--- src/rtl/pipe_addsub_vr.sv ---
// pipe_addsub_vr: three-stage valid/ready pipeline returning op1 - (op1 + op2) with carry/borrow flags.
// Define PIPE_ADDSUB_STATS_EN to build the txn_count/stall_count counters; otherwise both read 0.
module pipe_addsub_vr #(
   parameter int WIDTH = 32
) (
   input  logic             clk,
   input  logic             reset,
   input  logic             in_valid,
   output logic             in_ready,
   input  logic [WIDTH-1:0] in_op1,
   input  logic [WIDTH-1:0] in_op2,
   output logic             out_valid,
   input  logic             out_ready,
   output logic [WIDTH-1:0] out_res,
   output logic             out_carry,
   output logic             out_borrow,
   output logic [31:0]      txn_count,
   output logic [31:0]      stall_count
);
   logic v1, v2, v3, adv1, adv2, adv3;
   logic [WIDTH-1:0] s1_op1, s1_op2, s2_op1, s3_res;
   logic [WIDTH:0] s2_sum;
   logic s3_carry, s3_borrow;

   // a stage moves when its successor moves or when it holds a bubble
   always_comb begin
      adv3 = out_ready || !v3;
      adv2 = adv3 || !v2;
      adv1 = adv2 || !v1;
   end

   assign in_ready   = adv1;
   assign out_valid  = v3;
   assign out_res    = s3_res;
   assign out_carry  = s3_carry;
   assign out_borrow = s3_borrow;

   // valid bits shift with their stage; bubbles travel as v=0
   always_ff @(posedge clk) begin
      if (reset) begin
         v1 <= 1'b0;
         v2 <= 1'b0;
         v3 <= 1'b0;
      end else begin
         if (adv1) v1 <= in_valid;
         if (adv2) v2 <= v1;
         if (adv3) v3 <= v2;
      end
   end

   // payloads only load real entries, so outputs stay put across bubbles
   always_ff @(posedge clk) begin
      if (reset) begin
         s1_op1    <= '0;
         s1_op2    <= '0;
         s2_op1    <= '0;
         s2_sum    <= '0;
         s3_res    <= '0;
         s3_carry  <= 1'b0;
         s3_borrow <= 1'b0;
      end else begin
         if (adv1 && in_valid) begin
            s1_op1 <= in_op1;
            s1_op2 <= in_op2;
         end
         if (adv2 && v1) begin
            s2_op1 <= s1_op1;
            s2_sum <= {1'b0, s1_op1} + {1'b0, s1_op2};
         end
         if (adv3 && v2) begin
            s3_res    <= s2_op1 - s2_sum[WIDTH-1:0];
            s3_carry  <= s2_sum[WIDTH];
            s3_borrow <= s2_op1 < s2_sum[WIDTH-1:0];
         end
      end
   end

`ifdef PIPE_ADDSUB_STATS_EN
   logic [31:0] txn_q, stall_q;

   // accepted-transaction and output-stall counters, wrapping at 2^32
   always_ff @(posedge clk) begin
      if (reset) begin
         txn_q   <= '0;
         stall_q <= '0;
      end else begin
         if (in_valid && adv1) txn_q <= txn_q + 32'd1;
         if (v3 && !out_ready) stall_q <= stall_q + 32'd1;
      end
   end

   assign txn_count   = txn_q;
   assign stall_count = stall_q;
`else
   assign txn_count   = '0;
   assign stall_count = '0;
`endif
endmodule

--- config.mk ---
export PLATFORM = ihp-sg13g2
export DESIGN_NAME = pipe_addsub_vr
export DESIGN_NICKNAME = d
export VERILOG_FILES = /design/src/rtl/pipe_addsub_vr.sv
export SDC_FILE = /design/constraint.sdc
export NUM_CORES = 1
export LEC_CHECK = 0
export BUFFER_PORTS_ARGS = -buffer_cell sg13g2_buf_2
export CORE_AREA = 24 24 193 322
export DETAILED_ROUTE_END_ITERATION = 6
export DIE_AREA = 0 0 217 346
export HOLD_SLACK_MARGIN = 0.08
export MAX_ROUTING_LAYER = Metal4
export PLACE_DENSITY = 0.62
export SYNTH_ARGS = -nofsm -noshare
export SYNTH_HDL_FRONTEND = slang
export SYNTH_SLANG_ARGS = --single-unit
--- constraint.sdc ---
create_clock -name clk -period 3.32 [get_ports clk]
set_clock_uncertainty 0.05 [all_clocks]
set_input_delay 0.664 -clock clk [delete_from_list [all_inputs] [get_ports clk]]
set_output_delay 0.664 -clock clk [all_outputs]
set_load 0.01 [all_outputs]
--- ihp-sg13g2_excerpts/config.mk ---
# Excerpt of ihp-sg13g2/config.mk
# A value set with ?= is a default, which the design's own settings replace.
export DONT_USE_CELLS += \
sg13g2_lgcp_1 \
sg13g2_sighold \
sg13g2_slgcp_1 \
sg13g2_dfrbp_2
export IO_PLACER_V ?= Metal2
export IO_PLACER_H ?= Metal3
export MIN_ROUTING_LAYER    ?= Metal2
export MAX_ROUTING_LAYER    ?= Metal5
--- ihp-sg13g2_excerpts/tech.lef ---
# Excerpt of ihp-sg13g2/lef/sg13g2_tech.lef
LAYER Metal2
  TYPE ROUTING ;
  DIRECTION VERTICAL ;
  PITCH 0.48 ;
  WIDTH 0.20 ;
END Metal2
LAYER Metal3
  TYPE ROUTING ;
  DIRECTION HORIZONTAL ;
  PITCH 0.42 ;
  WIDTH 0.20 ;
END Metal3
LAYER Metal4
  TYPE ROUTING ;
  DIRECTION VERTICAL ;
  PITCH 0.48 ;
  WIDTH 0.20 ;
END Metal4
LAYER Metal5
  TYPE ROUTING ;
  DIRECTION HORIZONTAL ;
  PITCH 0.42 ;
  WIDTH 0.20 ;
END Metal5
# Excerpt of ihp-sg13g2/lef/sg13g2_stdcell.lef
SITE CoreSite
  CLASS CORE ;
  SIZE 0.48 BY 3.78 ;
END CoreSite
--- ihp-sg13g2_excerpts/setRC.tcl ---
# Excerpt of ihp-sg13g2/setRC.tcl
# Resistance in kohm and capacitance in pF, per um of wire. Final timing uses extracted values instead.
set_layer_rc -layer Metal2 -resistance 2.53519E-03 -capacitance 1.69121E-04
set_layer_rc -layer Metal3 -resistance 1.54329E-03 -capacitance 1.82832E-04
set_layer_rc -layer Metal4 -resistance 6.31424E-04 -capacitance 1.66454E-04
set_layer_rc -layer Metal5 -resistance 6.84051E-04 -capacitance 8.57431E-05
set_wire_rc -signal -resistance 2.07259E-03 -capacitance 1.73072E-04
set_wire_rc -clock -resistance 2.48603E-03 -capacitance 1.44812E-04
--- ihp-sg13g2_excerpts/cells.lib ---
/* An excerpt, not the whole library; the values are those that the flow read. It holds, for a
   selection of cell families, the type with the most instances after synthesis (run 1). It also
   covers part of the worst setup path after layout (run 1). Delay tables are given for some arcs of
   that path, cut to the rows and columns near its slews and loads. The other tables are samples,
   cut to their first index points. Everything else is left out. */
/* ihp-sg13g2/lib/sg13g2_stdcell_typ_1p20V_25C.lib */
library (sg13g2_stdcell_typ_1p20V_25C) {
  delay_model : table_lookup;
  capacitive_load_unit (1,pf);
  leakage_power_unit : "1pW";
  time_unit : "1ns";
  voltage_unit : "1V";
  input_threshold_pct_fall : 50;
  input_threshold_pct_rise : 50;
  nom_temperature : 25;
  nom_voltage : 1.2;
  output_threshold_pct_fall : 50;
  output_threshold_pct_rise : 50;
  slew_lower_threshold_pct_fall : 20;
  slew_lower_threshold_pct_rise : 20;
  slew_upper_threshold_pct_fall : 80;
  slew_upper_threshold_pct_rise : 80;
  operating_conditions (sg13g2_stdcell_typ_1p20V_25C) {
    process : 1;
    temperature : 25;
    voltage : 1.2;
  }
  lu_table_template (TIMING_DELAY_7x7ds1) {
    variable_1 : input_net_transition;
    variable_2 : total_output_net_capacitance;
  }
  power_lut_template (passive_POWER_7x1ds1) {
    variable_1 : input_transition_time;
  }
  cell (sg13g2_a21oi_1) {
    area : 9.072;
    cell_leakage_power : 114.477;
    pin (Y) {
      direction : "output";
      function : "!((A1*A2)+B1)";
      timing () {
        related_pin : "A1";
        timing_sense : negative_unate;
        timing_type : combinational;
        cell_rise (TIMING_DELAY_7x7ds1) {
          index_1 ("0.0186, 0.0966");
          index_2 ("0.001, 0.0234");
          values ( \
            "0.0469102, 0.178703", \
            "0.0726478, 0.211162" \
          );
        }
      }
    }
    pin (A1) {
      direction : "input";
      capacitance : 0.00301392;
    }
    pin (A2) {
      direction : "input";
      capacitance : 0.00304949;
    }
    pin (B1) {
      direction : "input";
      capacitance : 0.00287829;
    }
  }
  cell (sg13g2_and3_1) {
    area : 12.7008;
    pin (X) {
      direction : "output";
      function : "(A*B*C)";
      timing () {
        related_pin : "A";
        timing_sense : positive_unate;
        timing_type : combinational;
        cell_rise (TIMING_DELAY_7x7ds1) {
          index_1 ("0.0966, 0.174, 0.3294");
          index_2 ("0.001, 0.0234, 0.039");
          values ( \
            "0.1217, 0.197818, 0.242069", \
            "0.144849, 0.222502, 0.266775", \
            "0.178454, 0.258423, 0.302779" \
          );
        }
      }
    }
    pin (A) {
      direction : "input";
      capacitance : 0.00253572;
    }
    pin (B) {
      direction : "input";
      capacitance : 0.00251441;
    }
    pin (C) {
      direction : "input";
      capacitance : 0.00252248;
    }
  }
  cell (sg13g2_dfrbpq_1) {
    area : 48.9888;
    cell_leakage_power : 510.516;
    pin (Q) {
      direction : "output";
      function : "IQ";
      timing () {
        related_pin : "CLK";
        timing_sense : non_unate;
        timing_type : rising_edge;
        cell_rise (TIMING_DELAY_7x7ds1) {
          index_1 ("0.0186, 0.0966");
          index_2 ("0.001, 0.0234");
          values ( \
            "0.156312, 0.221556", \
            "0.193883, 0.259702" \
          );
        }
      }
    }
    pin (CLK) {
      direction : "input";
      capacitance : 0.00276968;
      internal_power () {
        rise_power (passive_POWER_7x1ds1) {
          index_1 ("0.0186, 0.0966, 0.174");
          values ( \
            "0.0110468, 0.0106605, 0.0106869" \
          );
        }
      }
    }
    pin (D) {
      direction : "input";
      capacitance : 0.00141962;
    }
    pin (RESET_B) {
      direction : "input";
      capacitance : 0.00508666;
    }
    ff (IQ,IQN) {
      clear : "RESET_B'";
      clocked_on : "CLK";
      next_state : "D";
    }
  }
  cell (sg13g2_nand2_1) {
    area : 7.2576;
    cell_leakage_power : 81.2456;
    pin (Y) {
      direction : "output";
      function : "!(A*B)";
    }
    pin (A) {
      direction : "input";
      capacitance : 0.00288593;
    }
    pin (B) {
      direction : "input";
      capacitance : 0.00297812;
    }
  }
  cell (sg13g2_nor4_1) {
    area : 10.8864;
    pin (Y) {
      direction : "output";
      function : "!(A+B+C+D)";
      timing () {
        related_pin : "B";
        timing_sense : negative_unate;
        timing_type : combinational;
        cell_rise (TIMING_DELAY_7x7ds1) {
          index_1 ("0.0186, 0.0966");
          index_2 ("0.001, 0.0234");
          values ( \
            "0.110973, 0.377816", \
            "0.136035, 0.404107" \
          );
        }
      }
    }
    pin (A) {
      direction : "input";
      capacitance : 0.00298675;
    }
    pin (B) {
      direction : "input";
      capacitance : 0.003003;
    }
    pin (C) {
      direction : "input";
      capacitance : 0.00297233;
    }
    pin (D) {
      direction : "input";
      capacitance : 0.00283259;
    }
  }
  cell (sg13g2_o21ai_1) {
    area : 9.072;
    pin (Y) {
      direction : "output";
      function : "!((A1+A2)*B1)";
      timing () {
        related_pin : "A1";
        timing_sense : negative_unate;
        timing_type : combinational;
        cell_rise (TIMING_DELAY_7x7ds1) {
          index_1 ("0.0966, 0.174");
          index_2 ("0.001, 0.0234");
          values ( \
            "0.0953483, 0.256032", \
            "0.113884, 0.283765" \
          );
        }
      }
    }
    pin (A1) {
      direction : "input";
      capacitance : 0.00337155;
    }
    pin (A2) {
      direction : "input";
      capacitance : 0.0033406;
    }
    pin (B1) {
      direction : "input";
      capacitance : 0.00320963;
    }
  }
  cell (sg13g2_or4_1) {
    area : 14.5152;
    pin (X) {
      direction : "output";
      function : "(A+B+C+D)";
      timing () {
        related_pin : "A";
        timing_sense : positive_unate;
        timing_type : combinational;
        cell_fall (TIMING_DELAY_7x7ds1) {
          index_1 ("0.0186, 0.0966, 0.174, 0.3294");
          index_2 ("0.001, 0.0234");
          values ( \
            "0.186325, 0.273292", \
            "0.21251, 0.299456", \
            "0.231399, 0.318971", \
            "0.259576, 0.349301" \
          );
        }
      }
    }
    pin (A) {
      direction : "input";
      capacitance : 0.00258785;
    }
    pin (B) {
      direction : "input";
      capacitance : 0.00249715;
    }
    pin (C) {
      direction : "input";
      capacitance : 0.00246439;
    }
    pin (D) {
      direction : "input";
      capacitance : 0.00238229;
    }
  }
}
Yosys cells after proc, flatten, opt, wreduce, memory -nomap -nowiden
Index checks and enable logic that the tools add are counted.
W data, S select, Z words.
- $lt $le $gt $ge: 1
- add/sub/neg operators: 2
- reductions and logical operators: 9
- operators by type and width (cell ; number):
    $add A32 B32 Y33 ; 1
    $lt A32 B32 Y1 ; 1
    $sub A32 B32 Y32 ; 1
    $logic_and A1 B1 Y1 ; 3
    $logic_not A1 Y1 ; 3
    $logic_or A1 B1 Y1 ; 3
- word-level logic and storage cells: 22
- bits of input ports: 68
- output and inout bits: 100
- flip-flop bits (word level): 166

Longest topological paths before layout
Gate-level depths: netlist (run 1).
- depth in word-level cells: 5
- gate-level depth with buffers: 17

Worst setup path after synthesis (run 1)
Ideal clock, no wire load.
- kind: flip-flop to flip-flop
- from: register s2_sum[0]
- to: register s3_res[30] (netlist: out_res[30])
- arrival: 1.921 ns
- slack: 1.223 ns
- data required time: 3.144 ns
- setup time: 0.126 ns
- stages on the path, launching flop included: 15
- clock period less this slack: 2.097 ns
- cell sequence: dfrbpq_1 nor2b_2 a221oi_1 o21ai_1 and3_1 nor3_1 nor4_2 a21oi_2 a221oi_1 buf_4 nor4_1 or4_1 nor4_1 nor3_1 a21oi_1
- longest elaborated chain between the ends: 1
- ends and longest elaborated chain (what ; RTL line ; text):
    start, declared ; 22 ; logic [WIDTH:0] s2_sum;
    start signal, assigned ; 68 ; s2_sum <= {1'b0, s1_op1} + {1'b0, s1_op2};
    $sub A32 B32 Y32 ; 71 ; s3_res <= s2_op1 - s2_sum[WIDTH-1:0];
    end signal, assigned ; 71 ;
    end, declared ; 21 ; logic [WIDTH-1:0] s1_op1, s1_op2, s2_op1, s3_res;
No other way between the ends.
A chain may end at the register's enable or synchronous reset.

Worst setup path in the final report (run 1)
Ends and elaborated chain as after synthesis.

Cells and area after synthesis (run 1), for the excerpt's cell types
- instances and area (library cell ; number ; area of all instances (sq um)):
    nand2_1 ; 309 ; 2242.6
    a21oi_1 ; 191 ; 1732.8
    dfrbpq_1 ; 166 ; 8132.1
    o21ai_1 ; 63 ; 571.5
    nor4_1 ; 13 ; 141.5
    and3_1 ; 6 ; 76.2
    or4_1 ; 3 ; 43.5
    other types (29) ; 664 ; 6302.8
    total ; 1415 ; 19243.1

Cell delays on the worst setup path of the routed design (run 1)
Loads are pin plus wire capacitance. Wire resistance can move a delay away from a plain table lookup.
- kind: flip-flop to flip-flop
- clock arrival at the launching flip-flop: 0.2940 ns
- arcs (library cell ; arc ; edge in and out ; wire delay to the input (ns) ; input transition (ns) ; fanout ; load (pF) ; arc delay (ns)):
    dfrbpq_1 ; CLK->Q ; rise->rise ; 0.0000 ; 0.0219 ; 3 ; 0.0123 ; 0.1907
    nor2b_2 ; B_N->Y ; rise->rise ; 0.0001 ; 0.0587 ; 4 ; 0.0194 ; 0.1524
    a221oi_1 ; B2->Y ; rise->fall ; 0.0002 ; 0.0978 ; 4 ; 0.0194 ; 0.1641
    o21ai_1 ; A1->Y ; fall->rise ; 0.0003 ; 0.1547 ; 4 ; 0.0202 ; 0.2524
    and3_1 ; A->X ; rise->rise ; 0.0003 ; 0.2313 ; 2 ; 0.0080 ; 0.1818
    nor3_1 ; A->Y ; rise->fall ; 0.0000 ; 0.0544 ; 2 ; 0.0110 ; 0.0680
    nor4_2 ; A->Y ; fall->rise ; 0.0001 ; 0.0522 ; 1 ; 0.0268 ; 0.2767
    a21oi_2 ; A2->Y ; rise->fall ; 0.0010 ; 0.2805 ; 6 ; 0.0329 ; 0.2008
    a221oi_1 ; C1->Y ; fall->rise ; 0.0008 ; 0.1421 ; 6 ; 0.0220 ; 0.2675
    nor4_1 ; A->Y ; rise->fall ; 0.0001 ; 0.3284 ; 2 ; 0.0098 ; 0.1589
    or4_1 ; A->X ; fall->fall ; 0.0001 ; 0.1060 ; 2 ; 0.0080 ; 0.2419
    nor4_1 ; B->Y ; fall->rise ; 0.0001 ; 0.0562 ; 1 ; 0.0045 ; 0.1651
    nor3_1 ; B->Y ; rise->fall ; 0.0000 ; 0.1499 ; 1 ; 0.0059 ; 0.0844
    a21oi_1 ; A1->Y ; fall->rise ; 0.0001 ; 0.0538 ; 1 ; 0.0022 ; 0.0659
- arrival: 2.7677 ns
- data required time: 3.4409 ns
- slack: 0.6732 ns

==> results of run 1 <==
==> kinds of logic (layout without fill, tap and decap cells) <==
family / count (synthesis) / in the layout / synth area share
buffers and inverters: 209 / 274 / 0.07930
other: 2 / 230 / 0.0007543
AOI/OAI and AO/OA: 293 / 293 / 0.1457
and+or+nand+nor: 636 / 636 / 0.2691
DFF: 166 / 166 / 0.4226
muxes: 2 / 2 / 0.001886
xor gates and xnor gates: 107 / 107 / 0.08071
==> how the worst min path moves through the flow <==
stage                                         from  slack [ps]  depth (start not counted)                  endpoint
final                     out_res[16]$_SDFFE_PP0P_         240                          2  out_res[16]$_SDFFE_PP0P_
after global routing       s2_sum[23]$_SDFFE_PP0P_         270                          2   s2_sum[23]$_SDFFE_PP0P_
after CTS                 out_res[16]$_SDFFE_PP0P_         240                          2  out_res[16]$_SDFFE_PP0P_
after detailed placement  out_res[16]$_SDFFE_PP0P_         230                          2  out_res[16]$_SDFFE_PP0P_
after global placement    out_res[16]$_SDFFE_PP0P_         230                          2  out_res[16]$_SDFFE_PP0P_
after floorplan            s2_sum[32]$_SDFFE_PP0P_         220                          2    out_carry$_SDFFE_PP0P_
==> registers in the layout (all words and copies together) (netlist names) <==
register	cells
out_res	32
out_valid	1
out_borrow	1
s1_op2	32
v2	1
s2_sum	33
s2_op1	32
s1_op1	32
out_carry	1
v1	1
==> stage by stage <==
stage	total power [uW]	instances	util	hold WS, ps
2_1_floorplan	3341	1643	-	224.8
3_3_place_gp	3471	1653	0.4233	227.1
3_5_place_dp	3478	1653	0.4233	232.6
4_1_cts	6427	1708	0.4686	238.9
5_1_grt	6610	1708	0.4686	265.9
6_report	6390	1708	0.4686	236.7
==> cell usage after synthesis, types with 2 or more instances <==
library cell	instances
nand2_1	309
a21oi_1	191
dfrbpq_1	166
buf_1	164
nor2_1	101
xnor2_1	80
o21ai_1	63
nor3_1	42
nand2b_1	38
nor2b_1	38
inv_1	35
nand3_1	30
xor2_1	27
or2_1	19
a21o_1	15
and2_1	13
nor4_1	13
a22oi_1	11
a221oi_1	10
nand4_1	7
and3_1	6
buf_2	5
nand3b_1	5
or3_1	4
a21oi_2	3
buf_8	3
or4_1	3
and4_1	2
buf_4	2
mux2_1	2
nor4_2	2
or2_2	2
==> cell type report <==
cell class                 instances  area, um^2
fill                            3148       26470
multi-input combinational       1038        9571
sequential                       166        8132
clock buffer                      49        2223
tie                              230        1669
timing repair buffer             184        1524
inverter                          35       190.5
clock inverter                     6       32.66
==> worst max-delay path, stage by stage, from the launching register on <==
cell      delay [ps]
dfrbpq_1         190
nor2b_2          150
a221oi_1         160
o21ai_1          250
and3_1           180
nor3_1            70
nor4_2           280
a21oi_2          200
a221oi_1         270
nor4_1           160
or4_1            240
nor4_1           170
nor3_1            80
a21oi_1           70
==> power groups by stage <==
| stage | Combinational (uW) | Sequential [uW] | Clock, uW |
|---|---|---|---|
| 2_1_floorplan | 457 | 2880 | 0 |
| 3_3_place_gp | 558 | 2910 | 0 |
| 3_5_place_dp | 562 | 2920 | 0 |
| 4_1_cts | 565 | 2900 | 2960 |
| 5_1_grt | 643 | 2910 | 3060 |
| 6_report | 566 | 2900 | 2930 |
==> routing by layer <==
metal / track usage / up-vias / share of wire
Metal2: 0.1582 / 3982 / 0.52
Metal1: - / 5056 / -
Metal5: - / - / 0
Metal4: 0.0005203 / 0 / 0.015
Metal3: 0.1105 / 103 / 0.47
==> summary.md, run 1 <==
| Metric | Value |
|---|---|
| Antenna fix cells | `0` |
| DR iter-0 viols | `398` |
| Final worst slack | `673.2 ps` |
| Total gr overflow | `0` |
| CP max FO | `6` |
| Initial antenna violation count | `0` |
| Clock Latency Late Sink | `300 ps` |
| TNS Setup | `0 ps` |
| Clock Power Share | `0.458` |
| Post-DRT Antenna Nets | `0` |
| H-tree depth | `5` |
| Number of port buffers | `103` |
| Combinational fraction of design power | `0.089` |
| # DRC | `0` |
| Critical path capture point type | `flip-flop` |
| Root Buffer | `buf_16` |
| VDD IR max | `14140 uV` |
| Reg-to-reg slack, setup | `670 ps` |
| Top cells by area, synth | `dfrbpq_1, nand2_1, a21oi_1` |
| Syn Inst Count | `1415` |
| Most frequent cells in the layout | `nand2_1, a21oi_1, dfrbpq_1, tiehi, buf_2` |
| Switching Share | `0.1857` |
| CTS Hold Bufs | `0` |
| Final setup fails | `0` |
| Top FF cell, synth | `dfrbpq_1` |
| WS Path Type | `flip-flop to flip-flop` |
| WL final | `37.03 mm` |
| Reg2reg path depth | `13` |
| Worst endpoint data arrival time | `2770 ps` |
| Yosys warnings | `1` |
| Wl on Metal2 | `19.09 mm` |
| Die Y | `346 um` |
| Top-Level Pins | `168` |
| Reg2reg start | `s2_sum[0]$_SDFFE_PP0P_` |
| Period minus WS final | `2647 ps` |
| Dpl ws | `698.9 ps` |
| Psw | `1187 uW` |
| Worst hold path class | `flip-flop to flip-flop` |
| Outcome | `complete, but fails checks` |
| CP required | `3440 ps` |
| Yosys top cell area share | `0.4226` |
| Pwr/cell area | `273.8 mW/mm^2` |
| Capture point of the worst path | `out_res[30]$_SDFFE_PP0P_` |
| Layout cell share with drive strength beyond 1 | `0.09485` |
| Setup crit start | `s2_sum[0]$_SDFFE_PP0P_` |
| CTS resizes | `0` |
| Num tapcells | `0` |
| Syn avg cell area | `13.60 um^2` |
| Max-fanout violation count | `1` |
| Chip Width | `217 um` |
| Design Area, Final | `0.02334 mm^2` |
| TritonCTS Buffers | `49` |
| Max Transition Viols Final | `0` |
| GP Congestion | `0.7028` |
| Register area share after synthesis | `0.4226` |
| Metal4 WL | `563 um` |
| Pre-antenna DRT Iters | `4` |
| HPWL Detailed | `30.14 mm` |
| Synthesized flop and latch total | `166` |
| Routed len/inst | `21.68 um` |
| Max Clk Rate | `377.8 MHz` |
| Synth-to-Final Area Change | `21.30%` |
| Starting Density | `0.3863` |
| Core Region | `0.04982 mm^2` |
| Reg2reg end | `out_res[30]$_SDFFE_PP0P_` |
| Worst slew pin tran | `439.4 ps` |
| Max-cap violations | `0` |
| Via/cell ratio | `5.352` |
| Overall routing resource usage | `0.09151` |
| DIE AREA | `0.07508 mm^2` |
| Area after DPL | `0.02109 mm^2` |
| Violated checks | `fanout limit` |
| Commonest non-fill, non-tap cell in the layout | `nand2_1` |
| Clock buffer depth | `3` |
| Nets | `1772` |
| Rel. slew slack | `0.8248` |
| Leak pwr | `1.746 uW` |
| Routed vias | `9141` |
| Sink Count | `166` |
| Crit start category | `flip-flop` |
| Yosys top cell by area | `dfrbpq_1` |
| RSZ-0062 raised after global routing | `false` |
| Standard-cell rows | `78` |
| TritonCTS clock tree | `built` |
| First-pass GRT wire length | `58.65 mm` |
| Number of global-route vias before repair | `9598` |
| Clock transition at path regs | `20 ps` |
| Netlist cell types | `36` |
| Sequential Power Share | `0.453` |
| Post-CTS Setup Inserts | `0` |
| Fin. Hold Viols | `0` |
| Largest net degree at the start of global routing | `17` |
| Metal3 routed wirelength | `17.38 mm` |
| Int Pwr | `5202 uW` |
| Mapped Area | `0.01924 mm^2` |
| Final Cycle Share | `0.7972` |
Power figures use the tool's default switching activity.
==> run 2, diff against run 1 <==
- ABC_AREA: not set -> 1
- CORE_AREA: 24 24 193 322 -> 24 24 184 307
- DIE_AREA: 0 0 217 346 -> 0 0 208 331
- PLACE_DENSITY: 0.62 -> 0.63
- clock period: 3.32 -> 2.53 ns (I/O delays scaled with it)
==> summary.md, run 2 <==
| Metric | Value |
|---|---|
| First-pass GRT wire length | `53.13 mm (-9.4%)` |
| Mapped Area | `0.01725 mm^2 (-10%)` |
| TritonCTS clock tree | `built` |
| Routed len/inst | `22.04 um (+1.6%)` |
| Nets | `1688 (-4.7%)` |
| Register area share after synthesis | `0.4714 (+0.04879)` |
| GR Util Metal4 | `0 (-0.0005203)` |
| Reg2reg start | `s2_op1[0]$_SDFFE_PP0P_` |
| Area after DPL | `0.01959 mm^2 (-7.1%)` |
| # DRC | `0 (unchanged)` |
| Final worst slack | `-95.97 ps (-769.2 ps)` |
| Clock Power Share | `0.448 (-0.010)` |
| Final setup fails | `1 (+1)` |
| RSZ-0062 raised after global routing | `true` |
| Top cells by area, synth | `dfrbpq_1, a21oi_1, o21ai_1` |
| Pwr/cell area | `384.7 mW/mm^2 (+41%)` |
| Syn Inst Count | `1226 (-13%)` |
| Post-Place Cells | `1525 (-7.7%)` |
| Most frequent cells in the layout | `a21oi_1, o21ai_1, tiehi, dfrbpq_1, inv_1` |
| Chip Width | `208 um (-4.1%)` |
| Most frequent cell after synthesis | `a21oi_1` |
| Core Region | `0.04471 mm^2 (-10%)` |
| Pre-antenna DRT Iters | `5 (+1)` |
| Number of global-route vias before repair | `8089 (-16%)` |
| Commonest non-fill, non-tap cell in the layout | `a21oi_1` |
| Outcome | `complete, but fails checks` |
| Final core occ | `0.4980 (+0.02944)` |
| Max-fanout violation count | `1 (unchanged)` |
| Clock Latency Late Sink | `300 ps (about the same)` |
| Critical path capture point type | `flip-flop` |
| Final Non-Filler Cells | `1624 (-4.9%)` |
| WS Path Type | `flip-flop to flip-flop` |
| Sequential Power Share | `0.447 (-0.006)` |
| Post-DRT Antenna Nets | `0 (unchanged)` |
| Largest Register | `s2_sum` |
| Leak pwr | `1.529 uW (-12%)` |
| Worst endpoint data arrival time | `2740 ps (-30 ps)` |
| Worst hold path class | `flip-flop to flip-flop` |
| Reg2reg path depth | `32 (+19)` |
| Most Crowded Layer GR | `Metal2` |
| Starting Density | `0.3858 (-0.0004455)` |
| VDD IR max | `9679 uV (-32%)` |
| DIE AREA | `0.06885 mm^2 (-8.3%)` |
| HP Start | `s1_op2[29]$_SDFFE_PP0P_` |
| Syn avg cell area | `14.07 um^2 (+3.5%)` |
| GP Congestion | `0.6505 (-7.4%)` |
| Max-cap violations | `0 (unchanged)` |
| Yosys top cell area share | `0.4714 (+0.04879)` |
| Fin. Hold Viols | `0 (unchanged)` |
| DR iter-0 viols | `398 (unchanged)` |
| Top-Level Pins | `168 (unchanged)` |
| Antenna fix cells | `0 (unchanged)` |
| GR Layer Usage Metal3 | `0.09479 (-0.01574)` |
| Crit start category | `flip-flop` |
| # fillers | `2668 (-15%)` |
| Yosys top cell by area | `dfrbpq_1` |
| Die Y | `331 um (-4.3%)` |
| Tot Pwr | `8565 uW (+34%)` |
| Routed vias | `8305 (-9.1%)` |
| Sink Count | `166 (unchanged)` |
| Final Cycle Share | `1.038 (+0.2407)` |
| Clock buffer depth | `3 (unchanged)` |
| Psw | `1655 uW (+39%)` |
| H-tree depth | `5 (unchanged)` |
| Netlist cell types | `27 (-25%)` |
| Total gr overflow | `0 (unchanged)` |
| Critical-path top delay cell | `dfrbpq_2` |
| Reg-to-reg slack, setup | `-100 ps (-770 ps)` |
| Violated checks | `fanout limit, setup timing` |
| Via/cell ratio | `5.114 (-4.4%)` |
| Switching Share | `0.1932 (+0.007465)` |
| Design Area, Final | `0.02227 mm^2 (-4.6%)` |
| TritonCTS Buffers | `49 (unchanged)` |
| Clock transition at path regs | `20 ps (about the same)` |
| CP max FO | `2 (-4)` |
| Worst path max stage delay | `180 ps (-100 ps)` |
| Rel. slew slack | `0.9079 (+0.08314)` |
| Metal2 Use GR | `0.1897 (+0.03154)` |
| Int Pwr | `6909 uW (+33%)` |
| CP dominant cell by count | `buf_1` |
| Yosys warnings | `1 (unchanged)` |
| Num tapcells | `0 (unchanged)` |
| Combinational fraction of design power | `0.105 (+0.016)` |
| Root Buffer | `buf_16` |
| Largest net degree at the start of global routing | `17 (unchanged)` |
| Reg2reg end | `out_res[2]$_SDFFE_PP0P_` |
| Overall routing resource usage | `0.09483 (+0.003324)` |
| Synth top cells by count | `a21oi_1, o21ai_1, dfrbpq_1` |
| WL final | `35.79 mm (-3.4%)` |
| CP required | `2640 ps (-800 ps)` |
| Hold path depth | `2 (unchanged)` |
| Max FFs per register | `33 (unchanged)` |
| Period minus WS final | `2626 ps (-20.82 ps)` |
| Number of port buffers | `103 (unchanged)` |
| Top FF cell, synth | `dfrbpq_1` |
| Sink of the worst hold path | `s1_op2[29]$_SDFFE_PP0P_` |
| Layout cell share with drive strength beyond 1 | `0.1693 (+0.07449)` |
| HPWL Detailed | `28.67 mm (-4.9%)` |
| Standard-cell rows | `74 (-5.1%)` |
| Worst slew pin tran | `230.9 ps (-208.5 ps)` |
| Max Clk Rate | `380.8 MHz (+0.79%)` |
| Max Transition Viols Final | `0 (unchanged)` |
| Synth-to-Final Area Change | `29.07%` |
| Initial antenna violation count | `0 (unchanged)` |
| Synthesized flop and latch total | `166 (unchanged)` |
## run 2: changes by cell type after synthesis, moves of 32 or more
cell,change
nor3_1,-41
xnor2_1,-48
o21ai_1,+105
inv_1,+102
nor2b_1,-32
nand2_1,-169
buf_1,-51
nand2_2,+67
## run 2: cells by family after synthesis
logic type | after synthesis | synth area share
AO/OA/AOI/OAI | 384 | 0.2034
flip-flops | 166 | 0.4714
other | 2 | 0.0008414
buffers and inverters | 257 | 0.09739
XOR/XNOR | 70 | 0.05890
AND/OR/NAND/NOR | 347 | 0.1681
## run 2: critical path, delay by kind of cell (launching register included)
kind / cells / cell delay (ps)
flops: 1 / 180
simple gates: 1 / 60
buf+inv: 28 / 1940
xor+xnor: 1 / 100
compound gates: 2 / 170
## run 2: metal layers
metal	wire length, um	vias up
Metal5	0	-
Metal4	1082	0
Metal3	13350	140
Metal2	21360	3543
Metal1	-	4622
## run 2: layout make-up
| cell class | instances | area, um^2 | area share |
|---|---|---|---|
| Inverter | 140 | 776.6 | 0.03488 |
| Multi-Input combinational cell | 801 | 7506 | 0.3371 |
| Sequential cell | 166 | 8147 | 0.3659 |
| Tie cell | 230 | 1669 | 0.07497 |
| Clock buffer | 49 | 2223 | 0.09982 |
| Timing Repair Buffer | 232 | 1912 | 0.08589 |
| Clock inverter | 6 | 32.66 | 0.001467 |
## run 2: through the flow
stage / TNS, ps / hold slack (ps) / setup WS [ps]
finish: -95.97 / 245.6 / -95.97
global route: -1352 / 260.7 / -314.7
detailed placement: 0 / 239.6 / 24.71
floorplan: 0 / 219.6 / 297.9
CTS: 0 / 245.9 / 0.3704
global placement: 0 / 228.9 / 59.15
## run 2: worst max path at each step
stage | startpoint | end | slack [ps] | cells past startpoint
finish | s2_op1[0]$_SDFFE_PP0P_ | out_res[2]$_SDFFE_PP0P_ | -100 | 32
global route | s2_op1[0]$_SDFFE_PP0P_ | out_res[2]$_SDFFE_PP0P_ | -310 | 32
CTS | s1_op1[1]$_SDFFE_PP0P_ | s2_sum[32]$_SDFFE_PP0P_ | 0.4 | 33
detailed placement | s2_op1[0]$_SDFFE_PP0P_ | out_borrow$_SDFFE_PP0P_ | 20 | 35
global placement | s2_sum[1]$_SDFFE_PP0P_ | out_borrow$_SDFFE_PP0P_ | 60 | 34
floorplan | s1_op1[1]$_SDFFE_PP0P_ | s2_sum[32]$_SDFFE_PP0P_ | 300 | 33
## run 2: power groups by stage
stage / Combinational [uW] / Clock [uW] / Sequential, uW
final: 899 / 3840 / 3830
after global routing: 1010 / 4010 / 3840
after CTS: 837 / 3880 / 3830
after detailed placement: 833 / 0 / 3850
after global placement: 823 / 0 / 3840
after floorplan: 618 / 0 / 3840
## run 2: what timing repair did
action                     4_1_cts  5_1_grt
setup endpoints to repair        0       15
gates resized for setup          0       31
hold buffers                     0        0
setup buffers                    0       44
==> run 3, diff against run 2 <==
- ABC_AREA: 1 -> 0
- CORE_AREA: 24 24 184 307 -> 24 24 193 322
- DIE_AREA: 0 0 208 331 -> 0 0 217 346
- GPL_TIMING_DRIVEN: not set -> 0
- PLACE_DENSITY: 0.63 -> 0.62
==> summary.md, run 3 (synthesized netlist as in run 1, its figures left out) <==
| Metric | Value |
|---|---|
| Outcome | `complete, but fails checks` |
| Violated checks | `fanout limit` |
| Overall routing resource usage | `0.1128 (+0.01794)` |
| Rel. slew slack | `0.8469 (-0.06096)` |
| Nets | `1989 (+18%)` |
| WS Path Type | `flip-flop to flip-flop` |
| Clock buffer depth | `3 (unchanged)` |
| Number of port buffers | `102 (-0.97%)` |
| DR iter-0 viols | `401 (+0.75%)` |
| Routed vias | `10200 (+23%)` |
| Reg2reg path depth | `14 (-56%)` |
| Synth-to-Final Area Change | `30.84%` |
| Worst slew pin tran | `383.8 ps (+152.9 ps)` |
| Starting Density | `0.3863 (+0.0004455)` |
| First-pass GRT wire length | `68.91 mm (+30%)` |
| Final Cycle Share | `0.9965 (-0.04143)` |
| Tot Pwr | `8550 uW (-0.17%)` |
| Clock Latency Late Sink | `300 ps (about the same)` |
| DIE AREA | `0.07508 mm^2 (+9.1%)` |
| Reg-to-reg slack, setup | `9 ps (+100 ps)` |
| Design Area, Final | `0.02518 mm^2 (+13%)` |
| Total gr overflow | `0 (unchanged)` |
| Reg2reg start | `s2_op1[11]$_SDFFE_PP0P_` |
| WL final | `46.52 mm (+30%)` |
| Layout cell share with drive strength beyond 1 | `0.1070 (-0.06232)` |
| Area after DPL | `0.02222 mm^2 (+13%)` |
| Core Region | `0.04982 mm^2 (+11%)` |
| Leak pwr | `1.651 uW (+8.0%)` |
| Chip Width | `217 um (+4.3%)` |
| TritonCTS clock tree | `built` |
| Sink of the worst hold path | `out_res[16]$_SDFFE_PP0P_` |
| HP Start | `out_res[16]$_SDFFE_PP0P_` |
| # DRC | `0 (unchanged)` |
| Most frequent cells in the layout | `nand2_1, buf_1, a21oi_1, tiehi, dfrbpq_1` |
| Final setup fails | `0 (-1)` |
| # fillers | `3038 (+14%)` |
| Sink Count | `166 (unchanged)` |
| RSZ-0062 raised after global routing | `true` |
| Critical path capture point type | `flip-flop` |
| H-tree depth | `5 (unchanged)` |
| Pre-antenna DRT Iters | `5 (unchanged)` |
| Commonest non-fill, non-tap cell in the layout | `nand2_1` |
| Fin. Hold Viols | `0 (unchanged)` |
| GP Congestion | `0.6948 (+6.8%)` |
| Worst hold path class | `flip-flop to flip-flop` |
| Top-Level Pins | `168 (unchanged)` |
| Initial antenna violation count | `0 (unchanged)` |
| Final core occ | `0.5054 (+0.007415)` |
| Post-DRT Antenna Nets | `0 (unchanged)` |
| Max Transition Viols Final | `0 (unchanged)` |
| Crit start category | `flip-flop` |
| Max FFs per register | `33 (unchanged)` |
| Largest net degree at the start of global routing | `17 (unchanged)` |
| Worst endpoint data arrival time | `2640 ps (-100 ps)` |
| Num tapcells | `0 (unchanged)` |
| Max-fanout violation count | `1 (unchanged)` |
| Via/cell ratio | `5.299 (+3.6%)` |
| Antenna fix cells | `0 (unchanged)` |
| Max-cap violations | `0 (unchanged)` |
| Root Buffer | `buf_16` |
| Pwr/cell area | `339.6 mW/mm^2 (-12%)` |
| Clock transition at path regs | `20 ps (about the same)` |
| VDD IR max | `12500 uV (+29%)` |
| Number of global-route vias before repair | `10200 (+26%)` |
| CP required | `2650 ps (about the same)` |
| Die Y | `346 um (+4.5%)` |
| Max Clk Rate | `396.6 MHz (+4.2%)` |
| HPWL Detailed | `37.67 mm (+31%)` |
| CP max FO | `7 (+5)` |
| Setup crit start | `s2_op1[11]$_SDFFE_PP0P_` |
| Reg2reg end | `out_res[30]$_SDFFE_PP0P_` |
| Largest Register | `s2_sum` |
| Hold path depth | `2 (unchanged)` |
| Routed len/inst | `24.17 um (+9.7%)` |
| Period minus WS final | `2521 ps (-104.8 ps)` |
| Standard-cell rows | `78 (+5.4%)` |
| TNS Setup | `0 ps (+95.97 ps)` |
| TritonCTS Buffers | `49 (unchanged)` |
| CTS Hold Bufs | `0 (unchanged)` |
run 3: cell count changes in the layout (fill, tap and decap cells not counted), sizes merged, moves of 21 or more:
cell,previous run,this run
o21ai,168,63
nand2,208,310
xnor2,32,80
inv,146,41
or2,0,21
buf,281,450
nor3,1,42
nor2b,7,39
nor2,78,101
run 3: through the flow:
| stage | setup slack, ps | std cells | hold slack (ps) |
|---|---|---|---|
| floorplan | 432.9 | 1643 | 224.8 |
| global placement | -152.4 | 1745 | 226.6 |
| detailed placement | -166.6 | 1799 | 230.6 |
| CTS | 1.755 | 1881 | 236.4 |
| global route | -160.1 | 1925 | 231.3 |
| finish | 8.837 | 1925 | 235.9 |
run 3: final cells by class:
class | instances | area, um^2 | area share
Clock inverter | 6 | 32.66 | 0.001297
Inverter | 35 | 192.3 | 0.007639
Buffer | 165 | 1261 | 0.05008
Clock buffer | 49 | 2223 | 0.08828
Timing Repair Buffer | 236 | 1927 | 0.07653
Multi-Input combinational cell | 1038 | 9720 | 0.3860
Tie cell | 230 | 1669 | 0.06630
Sequential cell | 166 | 8154 | 0.3238
run 3: where the power goes:
part / switching, uW / internal (uW)
clock network: 1040 / 2810
registers: 59.9 / 3720
logic: 546 / 382
run 3: worst max-delay path, stage by stage (launching register included):
cell,delay [ps]
dfrbpq_2,220
nor2b_1,100
o21ai_1,110
a21oi_1,100
o21ai_1,170
nand4_1,240
nor4_2,260
a21oi_2,170
buf_8,120
a21oi_2,160
nor4_2,100
or4_1,270
nor4_2,190
nor3_2,70
a21oi_1,70
run 3: timing repair:
item | in CTS | in global routing
pin swaps | 19 | 41
resized for setup | 10 | 26
setup buffers | 31 | 54
endpoints found under the setup margin | 5 | 15
run 3: worst max path at each step:
stage	to	slack [ps]	depth (start not counted)
finish	out_res[30]$_SDFFE_PP0P_	9	14
global route	out_res[14]$_SDFFE_PP0P_	-160	27
CTS	out_res[30]$_SDFFE_PP0P_	2	14
detailed placement	out_res[31]$_SDFFE_PP0P_	-170	14
global placement	out_res[31]$_SDFFE_PP0P_	-150	14
floorplan	out_res[30]$_SDFFE_PP0P_	430	14
run 3: layer usage:
metal,GRT usage,wire (um)
Metal5,-,0
Metal4,0.01243,3258
Metal2,0.2092,24820
Metal3,0.1158,18450
